`src/rtl/lsu_pkg.sv`:
```
// Shared definitions for the load/store unit.
//   - size encodings used on req_size
//   - FSM state encoding (also exported on the debug port of the top)
//   - the latched request record
//   - misalignment helper used at accept time
package lsu_pkg;

    localparam logic [1:0] SZ_BYTE = 2'b00;
    localparam logic [1:0] SZ_HALF = 2'b01;
    localparam logic [1:0] SZ_WORD = 2'b10;
    localparam logic [1:0] SZ_RSVD = 2'b11;

    typedef enum logic [1:0] {
        ST_IDLE  = 2'b00,
        ST_READ  = 2'b01,
        ST_WRITE = 2'b10,
        ST_RESP  = 2'b11
    } lsu_state_e;

    // Only the low 16 bits of store data are kept: full-word stores take
    // req_wdata straight into write_data at accept, sub-word stores need
    // at most a halfword for the merge.
    typedef struct packed {
        logic        write;
        logic [1:0]  size;
        logic        sgn;
        logic [1:0]  off;
        logic [15:0] wdata;
    } lsu_req_t;

    function automatic logic misaligned(input logic [1:0] size, input logic [1:0] off);
        logic bad;
        bad = 1'b0;
        case (size)
            SZ_HALF: bad = off[0];
            SZ_WORD: bad = (off != 2'b00);
            default: bad = 1'b0;
        endcase
        return bad;
    endfunction

endpackage

```
`src/rtl/lsu_lane_merge.sv`:
```
// Combinational lane logic for the load/store unit (little-endian lanes).
// Ports:
//   word      in  32  word read from memory
//   off       in  2   byte offset within the word (addr[1:0])
//   size      in  2   SZ_BYTE / SZ_HALF / SZ_WORD
//   sgn       in  1   sign-extend sub-word loads
//   wdata     in  16  right-aligned store data for sub-word stores
//   load_data out 32  extracted and extended load result
//   merged    out 32  word with the addressed lane(s) replaced by wdata
module lsu_lane_merge
    import lsu_pkg::*;
(
    input  logic [31:0] word,
    input  logic [1:0]  off,
    input  logic [1:0]  size,
    input  logic        sgn,
    input  logic [15:0] wdata,
    output logic [31:0] load_data,
    output logic [31:0] merged
);

    logic [7:0]  byte_lane;
    logic [15:0] half_lane;

    always_comb begin
        byte_lane = 8'h00;
        case (off)
            2'd0: byte_lane = word[7:0];
            2'd1: byte_lane = word[15:8];
            2'd2: byte_lane = word[23:16];
            default: byte_lane = word[31:24];
        endcase
        half_lane = off[1] ? word[31:16] : word[15:0];
    end

    always_comb begin
        load_data = word;
        case (size)
            SZ_BYTE: load_data = {{24{sgn & byte_lane[7]}}, byte_lane};
            SZ_HALF: load_data = {{16{sgn & half_lane[15]}}, half_lane};
            default: load_data = word;
        endcase
    end

    always_comb begin
        merged = word;
        case (size)
            SZ_BYTE: begin
                case (off)
                    2'd0: merged[7:0]   = wdata[7:0];
                    2'd1: merged[15:8]  = wdata[7:0];
                    2'd2: merged[23:16] = wdata[7:0];
                    default: merged[31:24] = wdata[7:0];
                endcase
            end
            SZ_HALF: begin
                if (off[1]) merged[31:16] = wdata;
                else        merged[15:0]  = wdata;
            end
            default: merged = word;
        endcase
    end

endmodule

```
`src/rtl/load_store_unit.sv`:
```
// Load/store unit between a pipeline and a word-addressed data memory.
// Loads take IDLE->READ->RESP, word stores IDLE->WRITE->RESP, sub-word
// stores do a read-modify-write IDLE->READ->WRITE->RESP, and errored
// requests go IDLE->RESP without touching memory.
// Ports:
//   clk, rst_n        clock, asynchronous active-low reset
//   req_valid/ready   request handshake: a request transfers on a rising
//                     edge where both are high; ready is high only in IDLE
//   req_write, req_size, req_signed, req_addr, req_wdata  request fields
//   resp_valid        one-cycle completion pulse, qualified by resp_error
//   resp_rdata        extended load data (0 for stores and errors)
//   mem_address       word index addr[31:2]
//   write_data        store word
//   sig_mem_read      read strobe (registered)
//   sig_mem_write     write strobe (registered)
//   read_data         combinational memory output
//   fsm_state         current FSM state, for observation
module load_store_unit
    import lsu_pkg::*;
#(
    parameter int DEPTH_WORDS = 256
) (
    input  logic        clk,
    input  logic        rst_n,
    input  logic        req_valid,
    output logic        req_ready,
    input  logic        req_write,
    input  logic [1:0]  req_size,
    input  logic        req_signed,
    input  logic [31:0] req_addr,
    input  logic [31:0] req_wdata,
    output logic        resp_valid,
    output logic [31:0] resp_rdata,
    output logic        resp_error,
    output logic [31:0] mem_address,
    output logic [31:0] write_data,
    output logic        sig_mem_read,
    output logic        sig_mem_write,
    input  logic [31:0] read_data,
    output lsu_state_e  fsm_state
);

    localparam logic [31:0] DEPTH_LIMIT = 32'(DEPTH_WORDS);

    lsu_state_e state_q, state_d;
    lsu_req_t   req_q;
    logic       accept;
    logic       err_now;
    logic [31:0] load_data;
    logic [31:0] merged;

    assign req_ready = (state_q == ST_IDLE);
    assign accept    = req_valid && req_ready;
    assign fsm_state = state_q;

    always_comb begin
        err_now = misaligned(req_size, req_addr[1:0])
               || (req_size == SZ_RSVD)
               || ({2'b00, req_addr[31:2]} >= DEPTH_LIMIT);
    end

    always_ff @(posedge clk or negedge rst_n) begin
        if (!rst_n) state_q <= ST_IDLE;
        else        state_q <= state_d;
    end

    always_comb begin
        state_d = state_q;
        case (state_q)
            ST_IDLE: begin
                if (accept) begin
                    if (err_now)                state_d = ST_RESP;
                    else if (!req_write)        state_d = ST_READ;
                    else if (req_size == SZ_WORD) state_d = ST_WRITE;
                    else                        state_d = ST_READ;
                end
            end
            ST_READ:  state_d = req_q.write ? ST_WRITE : ST_RESP;
            ST_WRITE: state_d = ST_RESP;
            default:  state_d = ST_IDLE;
        endcase
    end

    // Lane logic always looks at the live memory output; its results are
    // only used on the edge that ends READ.
    lsu_lane_merge u_lane (
        .word      (read_data),
        .off       (req_q.off),
        .size      (req_q.size),
        .sgn       (req_q.sgn),
        .wdata     (req_q.wdata),
        .load_data (load_data),
        .merged    (merged)
    );

    // Strobes and response flags are registered from the next state so they
    // line up exactly with the state they belong to and cannot glitch.
    always_ff @(posedge clk or negedge rst_n) begin
        if (!rst_n) begin
            req_q         <= '0;
            sig_mem_read  <= 1'b0;
            sig_mem_write <= 1'b0;
            resp_valid    <= 1'b0;
            resp_error    <= 1'b0;
            resp_rdata    <= '0;
            mem_address   <= '0;
            write_data    <= '0;
        end else begin
            sig_mem_read  <= (state_d == ST_READ);
            sig_mem_write <= (state_d == ST_WRITE);
            resp_valid    <= (state_d == ST_RESP);
            // Errors are only ever known at accept and go straight to RESP.
            resp_error    <= accept && err_now;
            resp_rdata    <= '0;
            if (accept) begin
                req_q.write <= req_write;
                req_q.size  <= req_size;
                req_q.sgn   <= req_signed;
                req_q.off   <= req_addr[1:0];
                req_q.wdata <= req_wdata[15:0];
                mem_address <= {2'b00, req_addr[31:2]};
                write_data  <= req_wdata;
            end
            if (state_q == ST_READ) begin
                if (req_q.write) write_data <= merged;
                else             resp_rdata <= load_data;
            end
        end
    end

endmodule
```
`config.mk`:
```
export PLATFORM = asap7
export DESIGN_NAME = load_store_unit
export DESIGN_NICKNAME = d
export VERILOG_FILES = /design/src/rtl/lsu_pkg.sv /design/src/rtl/lsu_lane_merge.sv /design/src/rtl/load_store_unit.sv
export SDC_FILE = /design/constraint.sdc
export NUM_CORES = 1
export LEC_CHECK = 0
export BUFFER_PORTS_ARGS = -buffer_cell BUFx2_ASAP7_75t_R
export CORE_UTILIZATION = 35
export CORNER = TC
export CTS_CLUSTER_DIAMETER = 15
export CTS_CLUSTER_SIZE = 12
export DETAILED_ROUTE_END_ITERATION = 12
export PLACE_DENSITY = 0.66
export SLEW_MARGIN = 15
export SYNTH_ARGS = -nofsm -noshare
export SYNTH_HDL_FRONTEND = slang
export SYNTH_SLANG_ARGS = --single-unit
```
`constraint.sdc`:
```
# times in ps, capacitances in fF
create_clock -name clk -period 420 [get_ports clk]
set_input_delay 0 -clock clk [delete_from_list [all_inputs] [get_ports clk]]
set_output_delay 0 -clock clk [all_outputs]
set_load 3 [all_outputs]
```
==> results of run 1 <==
[report_power, final]
part	internal, uW	switching [uW]
Combinational	612	623
Clock	210	159
Sequential	518	99.2
Total	1340	881
[metal layers]
metal  global-route usage, %  share of wire (%)  up-vias
M2                     22.01                 33     5106
M3                     19.53                 49      742
M5                     4.282                5.9        0
M7                         0                  0        -
M1                         -                  -     3589
M4                     3.093                 12      174
M6                         0                  0        0
[logic make-up after synthesis]
group | Yosys count
AOI/OAI and AO/OA | 246
and+or+nand+nor | 172
buffers and inverters | 166
DFF | 122
xor gates and xnor gates | 1
other | 2
[stage by stage]
step | hold WS (ps) | cells | utilization [%] | total power (uW)
after floorplan | -21.16 | 831 | - | 1431
after global placement | 14.41 | 1119 | 43.43 | 1650
after detailed placement | 15.19 | 1119 | 43.43 | 1654
after CTS | -42.67 | 1384 | 51.46 | 2147
after global routing | -0.6250 | 1518 | 55.02 | 2294
final | -0.1398 | 1518 | 55.02 | 2222
[sequential cells by signal, indices dropped and copies added (netlist names)]
signal         count
fsm_state          2
mem_address       30
req_q             22
resp_error         1
resp_rdata        32
resp_valid         1
sig_mem_read       1
sig_mem_write      1
write_data        32
[path summary, 6_finish.rpt]
| kind | from | end | depth (start not counted) |
|---|---|---|---|
| max | req_q[16] | write_data[0] | 7 |
| min | read_data[17] | write_data[17] | 5 |
| max reg2reg | req_q[16] | write_data[0] | 7 |
| min reg2reg | mem_address[3] | mem_address[3] | 2 |
| max in group asynchronous | rst_n | fsm_state[0] | 6 |
| min in group asynchronous | rst_n | resp_rdata[25] | 6 |
[critical path: stages (launching register included)]
cell,delay [ps]
DFFASRHQNx1,89
INVx1,61
AO21x1,76
NOR2x1,27
AO21x1,27
BUFx2,20
AO21x1,20
BUFx2,19
[cell type report]
type                       instances  area (sq um)
inverter                         116         5.088
clock buffer                      21         4.024
sequential                       122         46.25
fill                            1441         123.6
timing repair buffer             583         42.88
clock inverter                    11         1.050
tap                              122         3.558
tie                              124         5.424
multi-input combinational        419         42.92
[cell usage in the layout (no fill, tap or decap), types with 2 or more instances in the layout]
| master | netlist | layout |
|---|---|---|
| TIEHIx1 | 1 | 122 |
| AO22x1 | 19 | 19 |
| TIELOx1 | 1 | 2 |
| OAI21x1 | 8 | 8 |
| NAND2x1 | 26 | 26 |
| OA222x2 | 2 | 2 |
| BUFx2 | 39 | 570 |
| INVx5 | 0 | 6 |
| INVx4 | 0 | 5 |
| AO222x2 | 4 | 4 |
| AND2x2 | 74 | 74 |
| AND3x1 | 10 | 10 |
| OA22x2 | 11 | 11 |
| AOI21x1 | 19 | 19 |
| BUFx10 | 0 | 18 |
| OA21x2 | 40 | 40 |
| DFFASRHQNx1 | 122 | 122 |
| BUFx3 | 8 | 11 |
| INVx1 | 115 | 115 |
| OR2x2 | 8 | 8 |
| AOI22x1 | 2 | 2 |
| AOI221x1 | 4 | 4 |
| OR4x1 | 4 | 4 |
| OA211x2 | 25 | 25 |
| AO221x1 | 5 | 5 |
| OAI22x1 | 8 | 8 |
| AO32x1 | 6 | 6 |
| BUFx6f | 3 | 3 |
| OR3x1 | 8 | 8 |
| AO21x1 | 90 | 90 |
| NOR2x1 | 36 | 36 |
==> summary.txt, run 1 <==
Outcome
  – Outcome: finished with violations
  – Failing checks: negative hold slack

Floorplanning
  – Core footprint: 274.8 sq um
  – Row cnt: 61
  – Die Ht: 18.76 um
  – I/O pin cnt: 206
  – Initial Util: 35.78%
  – Die Width: 18.76 um
  – Die outline area: 352.0 sq um

Pwr
  – Leak: 0.1147 uW
  – Peak VDD IR: 4.975 mV
  – PD cells: 14690 nW/um^2

CTS
  – Post-cts resize count: 0
  – Clk Latency, worst-skew pair: 87 ps
  – Max clock buf depth: 2
  – Clock root cell: BUFx4
  – CTS tree: built
  – CTS clk-pin slew, worst paths: 15 ps
  – Post-CTS Setup Bufs: 0
  – CTS H-tree depth: 4
  – Hold-fix buffers, CTS: 233
  – Clock sink count: 122
  – TritonCTS buffer count: 17

STA
  – Setup TNS: 0 ps
  – Final setup violating endpoints: 0
  – Clock period minus worst slack: 348.2 ps
  – Relative slew slack: 44.30%
  – RSZ-0062 raised after global routing: no
  – Setup slack after layout: 71.77 ps
  – Worst hold slack: -0.1398 ps
  – Final period util: 82.91%
  – Worst Clk Skew: 6.064 ps
  – Worst-margin pin slew: 178.2 ps
  – Final Max Tran Viols: 0
  – Endpoints failing hold: 1
  – F_max: 2.872 GHz

Placement
  – Hpwl dp: 2041 um
  – RD Place Congestion: 0.6159
  – Number of port buffers: 203
  – Placement Setup Slack: 98.90 ps
  – DP Area: 119.4 sq um

Detailed routing
  – Iter 0 DRT Violations: 260
  – WL final: 3080 um
  – M4 WL post-DR: 380 um
  – Routed wire length per instance: 2.029 um
  – M2 wire length: 1019 um
  – Antenna viol nets, final: 0
  – DRC: 0
  – Vias per cell: 6.331
  – M3 wire len: 1497 um
  – 1st-pass router iterations: 4
  – Via count: 9611

Global route
  – Gr ovfl total: 0
  – First-pass GRT wire length: 4325 um
  – Total track usage: 9.925%
  – Largest net degree at the start of global routing: 95
  – Vias in the first global route: 8406

Synth
  – YS warnings: 1
  – Compound-Gate Fraction of Synth Area: 27.85%
  – Cells after Synth: 709
  – Top cells by count, synth: DFFASRHQNx1 (122), INVx1 (115), AO21x1 (90)
  – Adder-cell share of the synthesized area: 0%
  – Yosys top cell by area: DFFASRHQNx1
  – Ys async rst share: 100.0%
  – Ranking of synthesized cells by area: DFFASRHQNx1 (47%), AO21x1 (8.0%), AND2x2 (6.6%)
  – Largest family of logic cells by synthesized area: compound AO/OA/AOI/OAI gates
  – Post-synthesis register bit count: 122
  – Avg Cell Area, Syn: 0.1387 sq um
  – Part of the Yosys area used for sequential elements: 47.03%
  – Prevailing post-synth register cell: DFFASRHQNx1
  – XOR/XNOR share of the synthesized area: 0.1631%
  – Netlist Area Pre-Place: 98.33 sq um
  – Top cell type's share of synthesized area: 47.03%
  – Cell with the most instances after synthesis: DFFASRHQNx1
  – Post-synthesis simple-gate area fraction: 15.64%
  – Synth cell types: 39

Finish
  – Layout area overhead: 53.77%
  – Post-route cell area: 151.2 sq um
  – Antenna Cells: 0
  – Layout cell share with drive strength beyond 1: 56.38%
  – Nets: 1486

Worst setup path
  – Worst setup EP type: register
  – CP required: 499 ps
  – Worst Path Class, Setup: reg -> reg
  – Arrival @ worst endpoint: 427 ps
  – CP Launch Type: register
  – Worst-path maximum fanout: 14
  – Flop2flop setup slack: 72 ps

Worst hold path
  – Min-delay worst type: in -> reg

Run
  – Max-Cap Viols: 0
Note: power is estimated with default switching activity, not from simulation.
==> inputs of run 2 (changes only) <==
clock period = 330 ps   (was 420 ps; I/O delays follow)
==> summary.txt, run 2 (synthesis gave the netlist of run 1 again) <==
Detailed routing
  – Routed wire length per instance: 2.069 um (+2.0%)
  – DRC: 0 (unchanged)
  – Vias per cell: 6.399 (+1.1%)
  – 1st-pass router iterations: 4 (unchanged)
  – Antenna viol nets, final: 0 (unchanged)
  – Iter 0 DRT Violations: 265 (+1.9%)
  – Via count: 9676 (+0.68%)
  – WL final: 3128 um (+1.6%)

CTS
  – TritonCTS buffer count: 17 (unchanged)
  – CTS tree: built
  – Max clock buf depth: 2 (unchanged)
  – Post-CTS Setup Bufs: 0 (unchanged)
  – Clock root cell: BUFx4
  – Clk Latency, worst-skew pair: 84 ps (-3 ps)
  – Clock sink count: 122 (unchanged)
  – CTS clk-pin slew, worst paths: 15 ps (about the same)
  – CTS H-tree depth: 4 (unchanged)

Finish
  – Nets: 1480 (-0.40%)
  – Reg area: 46.25 sq um (unchanged)
  – Area of the multi-input gates: 42.92 sq um (unchanged)
  – Layout cell share with drive strength beyond 1: 56.19% (-0.19 points)
  – Most frequent cells in the layout: BUFx2 (552), DFFASRHQNx1 (122), TIEHIx1 (122), INVx1 (115), AO21x1 (90)
  – Commonest non-fill, non-tap cell in the layout: BUFx2
  – Top flop regs: resp_rdata (32), write_data (32), mem_address (30)
  – Fillers: 1394 (-3.3%)
  – Antenna Cells: 0 (unchanged)
  – Layout area overhead: 53.68% (about the same)

Outcome
  – Outcome: complete, no violations

Worst hold path
  – Min-delay worst type: in -> reg

Worst setup path
  – Worst setup EP type: register
  – CP required: 395 ps (-103 ps)
  – CP Launch Type: register
  – Arrival @ worst endpoint: 375 ps (-52 ps)
  – Worst Path Class, Setup: reg -> reg
  – Worst-path maximum fanout: 14 (unchanged)

Placement
  – RD Place Congestion: 0.5801 (-5.8%)
  – Hpwl dp: 2108 um (+3.3%)
  – Number of port buffers: 203 (unchanged)

STA
  – Endpoints failing hold: 0 (-1)
  – RSZ-0062 raised after global routing: no
  – Final period util: 93.87% (+11 points)
  – Setup TNS: 0 ps (unchanged)
  – Worst Clk Skew: 5.009 ps (-1.055 ps)
  – Final setup violating endpoints: 0 (unchanged)
  – Clock period minus worst slack: 309.8 ps (-38.47 ps)
  – Worst-margin pin slew: 232.5 ps (+54.28 ps)
  – Final Max Tran Viols: 0 (unchanged)
  – F_max: 3.228 GHz (+12%)
  – Relative slew slack: 27.34% (-17 points)

Global route
  – First-pass GRT wire length: 4435 um (+2.5%)
  – Vias in the first global route: 8523 (+1.4%)
  – Gr ovfl total: 0 (unchanged)
  – Largest net degree at the start of global routing: 48 (-49%)
  – Total track usage: 10.20% (+0.28 points)

Pwr
  – Total power: 2845 uW (+28%)
  – PD cells: 18830 nW/um^2 (+28%)
  – Leak: 0.1151 uW (+0.35%)
  – Peak VDD IR: 6.103 mV (+23%)

Floorplanning
  – Die Width: 18.76 um (unchanged)
  – Row cnt: 61 (unchanged)
  – Die outline area: 352.0 sq um (unchanged)
  – Core footprint: 274.8 sq um (unchanged)
  – I/O pin cnt: 206 (unchanged)
  – Die Ht: 18.76 um (unchanged)
  – Initial Util: 35.78% (unchanged)

Run
  – Max-Cap Viols: 0 (unchanged)
## run 2: layout make-up
| class | count | share of cell area [%] |
|---|---|---|
| tap | 122 | 2.354 |
| sequential | 122 | 30.61 |
| multi-input combinational | 419 | 28.41 |
| inverter | 116 | 3.367 |
| tie | 124 | 3.589 |
| clock buffer | 20 | 2.615 |
| timing repair buffer | 577 | 28.35 |
| clock inverter | 12 | 0.7140 |
## run 2: path summary, 6_finish.rpt
check	startpoint	slack [ps]	to	depth (start not counted)
setup / recovery	req_q[19]	20	write_data[4]	8
hold / removal	read_data[28]	0.8	resp_rdata[4]	5
setup reg to reg	req_q[19]	20	write_data[4]	8
hold reg to reg	mem_address[18]	69	mem_address[18]	2
max in group asynchronous	rst_n	238	fsm_state[0]	6
min in group asynchronous	rst_n	13	resp_rdata[21]	7
## run 2: power by group
part	internal [uW]	switching [uW]	total, uW
logic	788	810	1600
registers	660	117	777
clock network	265	205	470
total	1710	1130	2840
## run 2: stage by stage
step | std cells | util [%] | worst slack [ps] | cell area, sq um | hold WS [ps]
after floorplan | 831 | - | 72.82 | 103.7 | -21.16
after global placement | 1130 | 43.87 | 54.73 | 120.6 | 26.32
after detailed placement | 1130 | 43.87 | 52.91 | 120.6 | 26.81
after CTS | 1396 | 51.91 | 25.98 | 142.7 | -42.37
after global routing | 1512 | 54.98 | 13.85 | 151.1 | -0.7117
final | 1512 | 54.98 | 20.24 | 151.1 | 0.8284
## run 2: repair_timing
action / in CTS / in global routing
resized for setup: 0 / 0
setup endpoints to repair: 0 / 0
hold endpoints to repair: 169 / 67
hold buffers: 234 / 116
## run 2: per-layer routing
layer  global-route usage, %  up-vias  routed length (um)
M2                     22.31     5155                1017
M7                         0        -                   0
M5                     3.989        0                 174
M6                         0        0                   0
M4                     3.149      176                 399
M1                         -     3577                   -
M3                     20.66      768                1536
## run 2: worst max-delay path: stages, from the launching register on
cell and delay, ps:
DFFASRHQNx1 87, BUFx3 47, AO21x1 34, BUFx3 34, NOR2x1 14, AO21x1 18
BUFx2 18, AO21x1 18, BUFx2 18
==> inputs of run 3 (changes only) <==
==> constraint.sdc (replaced) <==
# times in ps, capacitances in fF
create_clock -name clk -period 310 [get_ports clk]
set_input_delay 15.5 -clock clk [delete_from_list [all_inputs] [get_ports clk]]
set_output_delay 15.5 -clock clk [all_outputs]
set_load 5 [all_outputs]
==> summary.txt, run 3 (synthesis gave the netlist of run 1 again) <==
Outcome
  – Outcome: complete, no violations

Global route
  – Gr ovfl total: 0 (unchanged)
  – Total track usage: 10.29% (+0.082 points)
  – First-pass GRT wire length: 4460 um (+0.56%)
  – Vias in the first global route: 8652 (+1.5%)
  – Largest net degree at the start of global routing: 73 (+52%)

Pwr
  – Switching Fraction: 41.41% (+1.6 points)
  – Leak: 0.1059 uW (-8.0%)
  – Pint: 1778 uW (+3.8%)
  – Peak VDD IR: 6.778 mV (+11%)
  – PD cells: 21140 nW/um^2 (+12%)
  – Seq pwr share: 27.3% (about the same)
  – Combinational power share: 55.7% (-0.5 points)
  – Sw Pwr: 1257 uW (+11%)
  – Clock power frac: 17.0% (+0.5 points)

Finish
  – Nets: 1373 (-7.2%)
  – Antenna Cells: 0 (unchanged)
  – Layout area overhead: 46.03%
  – Commonest non-fill, non-tap cell in the layout: BUFx2
  – Layout cell share with drive strength beyond 1: 52.46% (-3.7 points)
  – Fillers: 1504 (+7.9%)
  – Top flop regs: resp_rdata (32), write_data (32), mem_address (30)
  – Most frequent cells in the layout: BUFx2 (447), DFFASRHQNx1 (122), TIEHIx1 (122), INVx1 (115), AO21x1 (90)
  – Post-route insts no fill: 1403 (-7.2%)
  – Post-layout util: 52.25% (-2.7 points)

Floorplanning
  – Initial Util: 35.78% (unchanged)
  – I/O pin cnt: 206 (unchanged)
  – Die outline area: 352.0 sq um (unchanged)
  – Row cnt: 61 (unchanged)
  – Core footprint: 274.8 sq um (unchanged)
  – Die Width: 18.76 um (unchanged)
  – Die Ht: 18.76 um (unchanged)

Detailed routing
  – Routed wire length per instance: 2.137 um (+3.3%)
  – WL final: 2998 um (-4.2%)
  – Antenna viol nets, final: 0 (unchanged)
  – Iter 0 DRT Violations: 194 (-27%)
  – 1st-pass router iterations: 4 (unchanged)
  – Via count: 9000 (-7.0%)
  – Vias per cell: 6.415 (+0.24%)
  – DRC: 0 (unchanged)

Worst setup path
  – Worst Path Class, Setup: reg -> reg
  – Critical path cell sequence: INVx1 -> AO211x2 -> NAND2x1 -> OA211x2 -> NOR2x1 -> BUFx2
  – Worst Setup SP: req_q[16]
  – CP required: 373 ps (-22 ps)
  – Slowest stage delay, CP: 83 ps (-4 ps)
  – Worst r2r path cells: 6 (-2)
  – Worst setup EP type: register
  – Crit-path slowest cell: DFFASRHQNx1
  – Arrival @ worst endpoint: 363 ps (-12 ps)
  – Flop2flop setup slack: 10 ps (-10 ps)
  – Worst-path maximum fanout: 16 (+2)
  – R2r startpoint: req_q[16]
  – CP Launch Type: register

CTS
  – Post-cts resize count: 0 (unchanged)
  – Clk Latency, worst-skew pair: 84 ps (about the same)
  – Hold-fix buffers, CTS: 231 (-1.3%)
  – Post-CTS Setup Bufs: 0 (unchanged)
  – CTS H-tree depth: 4 (unchanged)
  – Clock root cell: BUFx4
  – Clock sink count: 122 (unchanged)
  – CTS clk-pin slew, worst paths: 14 ps (about the same)
  – TritonCTS buffer count: 17 (unchanged)
  – CTS tree: built
  – Max clock buf depth: 2 (unchanged)

STA
  – Setup TNS: 0 ps (unchanged)
  – Worst hold slack: 0.6974 ps (-0.1310 ps)
  – Worst Clk Skew: 6.005 ps (+0.9957 ps)
  – Worst-margin pin slew: 192.0 ps (-40.51 ps)
  – F_max: 3.332 GHz (+3.2%)
  – Endpoints failing hold: 0 (unchanged)
  – Final Max Tran Viols: 0 (unchanged)
  – Relative slew slack: 40.00% (+13 points)
  – RSZ-0062 raised after global routing: no
  – Final setup violating endpoints: 0 (unchanged)
  – Final period util: 96.81% (+2.9 points)
  – Setup slack after layout: 9.890 ps (-10.35 ps)
  – Clock period minus worst slack: 300.1 ps (-9.649 ps)

Placement
  – Number of port buffers: 203 (unchanged)
  – RD Place Congestion: 0.5947 (+2.5%)
  – Hpwl dp: 2111 um (+0.13%)
  – Inst Count DP: 1129 (-0.088%)
  – Placement Setup Slack: 31.41 ps (-21.50 ps)

Worst hold path
  – Min-delay worst type: in -> async

Run
  – Max-Cap Viols: 0 (unchanged)
run 3: cell count changes in the layout (fill, tap and decap cells not counted), sizes merged:
cell | before | now
INV | 128 | 120
BUF | 597 | 496
run 3: worst paths after layout:
| path | to |
|---|---|
| max | write_data[18] |
| min | resp_rdata[24] |
| max reg2reg | write_data[18] |
| min reg2reg | req_q[13] |
| max in group asynchronous | req_q[13] |
| min in group clk | resp_rdata[12] |
run 3: cell type report:
| cell class | instances | area [sq um] | area share, % |
|---|---|---|---|
| tap | 122 | 3.558 | 2.478 |
| multi-input combinational | 419 | 42.92 | 29.89 |
| sequential | 122 | 46.25 | 32.21 |
| clock inverter | 4 | 0.3062 | 0.2132 |
| timing repair buffer | 470 | 35.08 | 24.43 |
| tie | 124 | 5.424 | 3.777 |
| inverter | 116 | 5.088 | 3.544 |
| clock buffer | 26 | 4.957 | 3.452 |
run 3: critical path: cells and delay by family (launching register included):
| kind | cells | cell delay [ps] |
|---|---|---|
| AOI/OAI and AO/OA | 2 | 107 |
| buffers and inverters | 2 | 60 |
| DFF | 1 | 83 |
| and+or+nand+nor | 2 | 26 |
run 3: power by group through the flow:
stage          combinational [uW]  clock, uW  sequential, uW
2_1_floorplan                1260          0             796
3_3_place_gp                 1560          0             834
3_5_place_dp                 1560          0             835
4_1_cts                      1680        523             827
5_1_grt                      1760        537             837
6_report                     1690        518             829
run 3: through the flow:
stage          instance area, sq um  power, uW
2_1_floorplan                 103.7       2059
3_3_place_gp                  120.5       2391
4_1_cts                       142.6       3031
3_5_place_dp                  120.5       2399
5_1_grt                       143.6       3134
6_report                      143.6       3036
run 3: per-layer routing:
metal	wire length (um)	global-route usage, %	vias to the layer above
M7	0	0	-
M6	0	0	0
M5	193	3.919	0
M4	334	3.475	174
M3	1454	21.06	625
M2	1016	22.03	4840
M1	-	-	3361
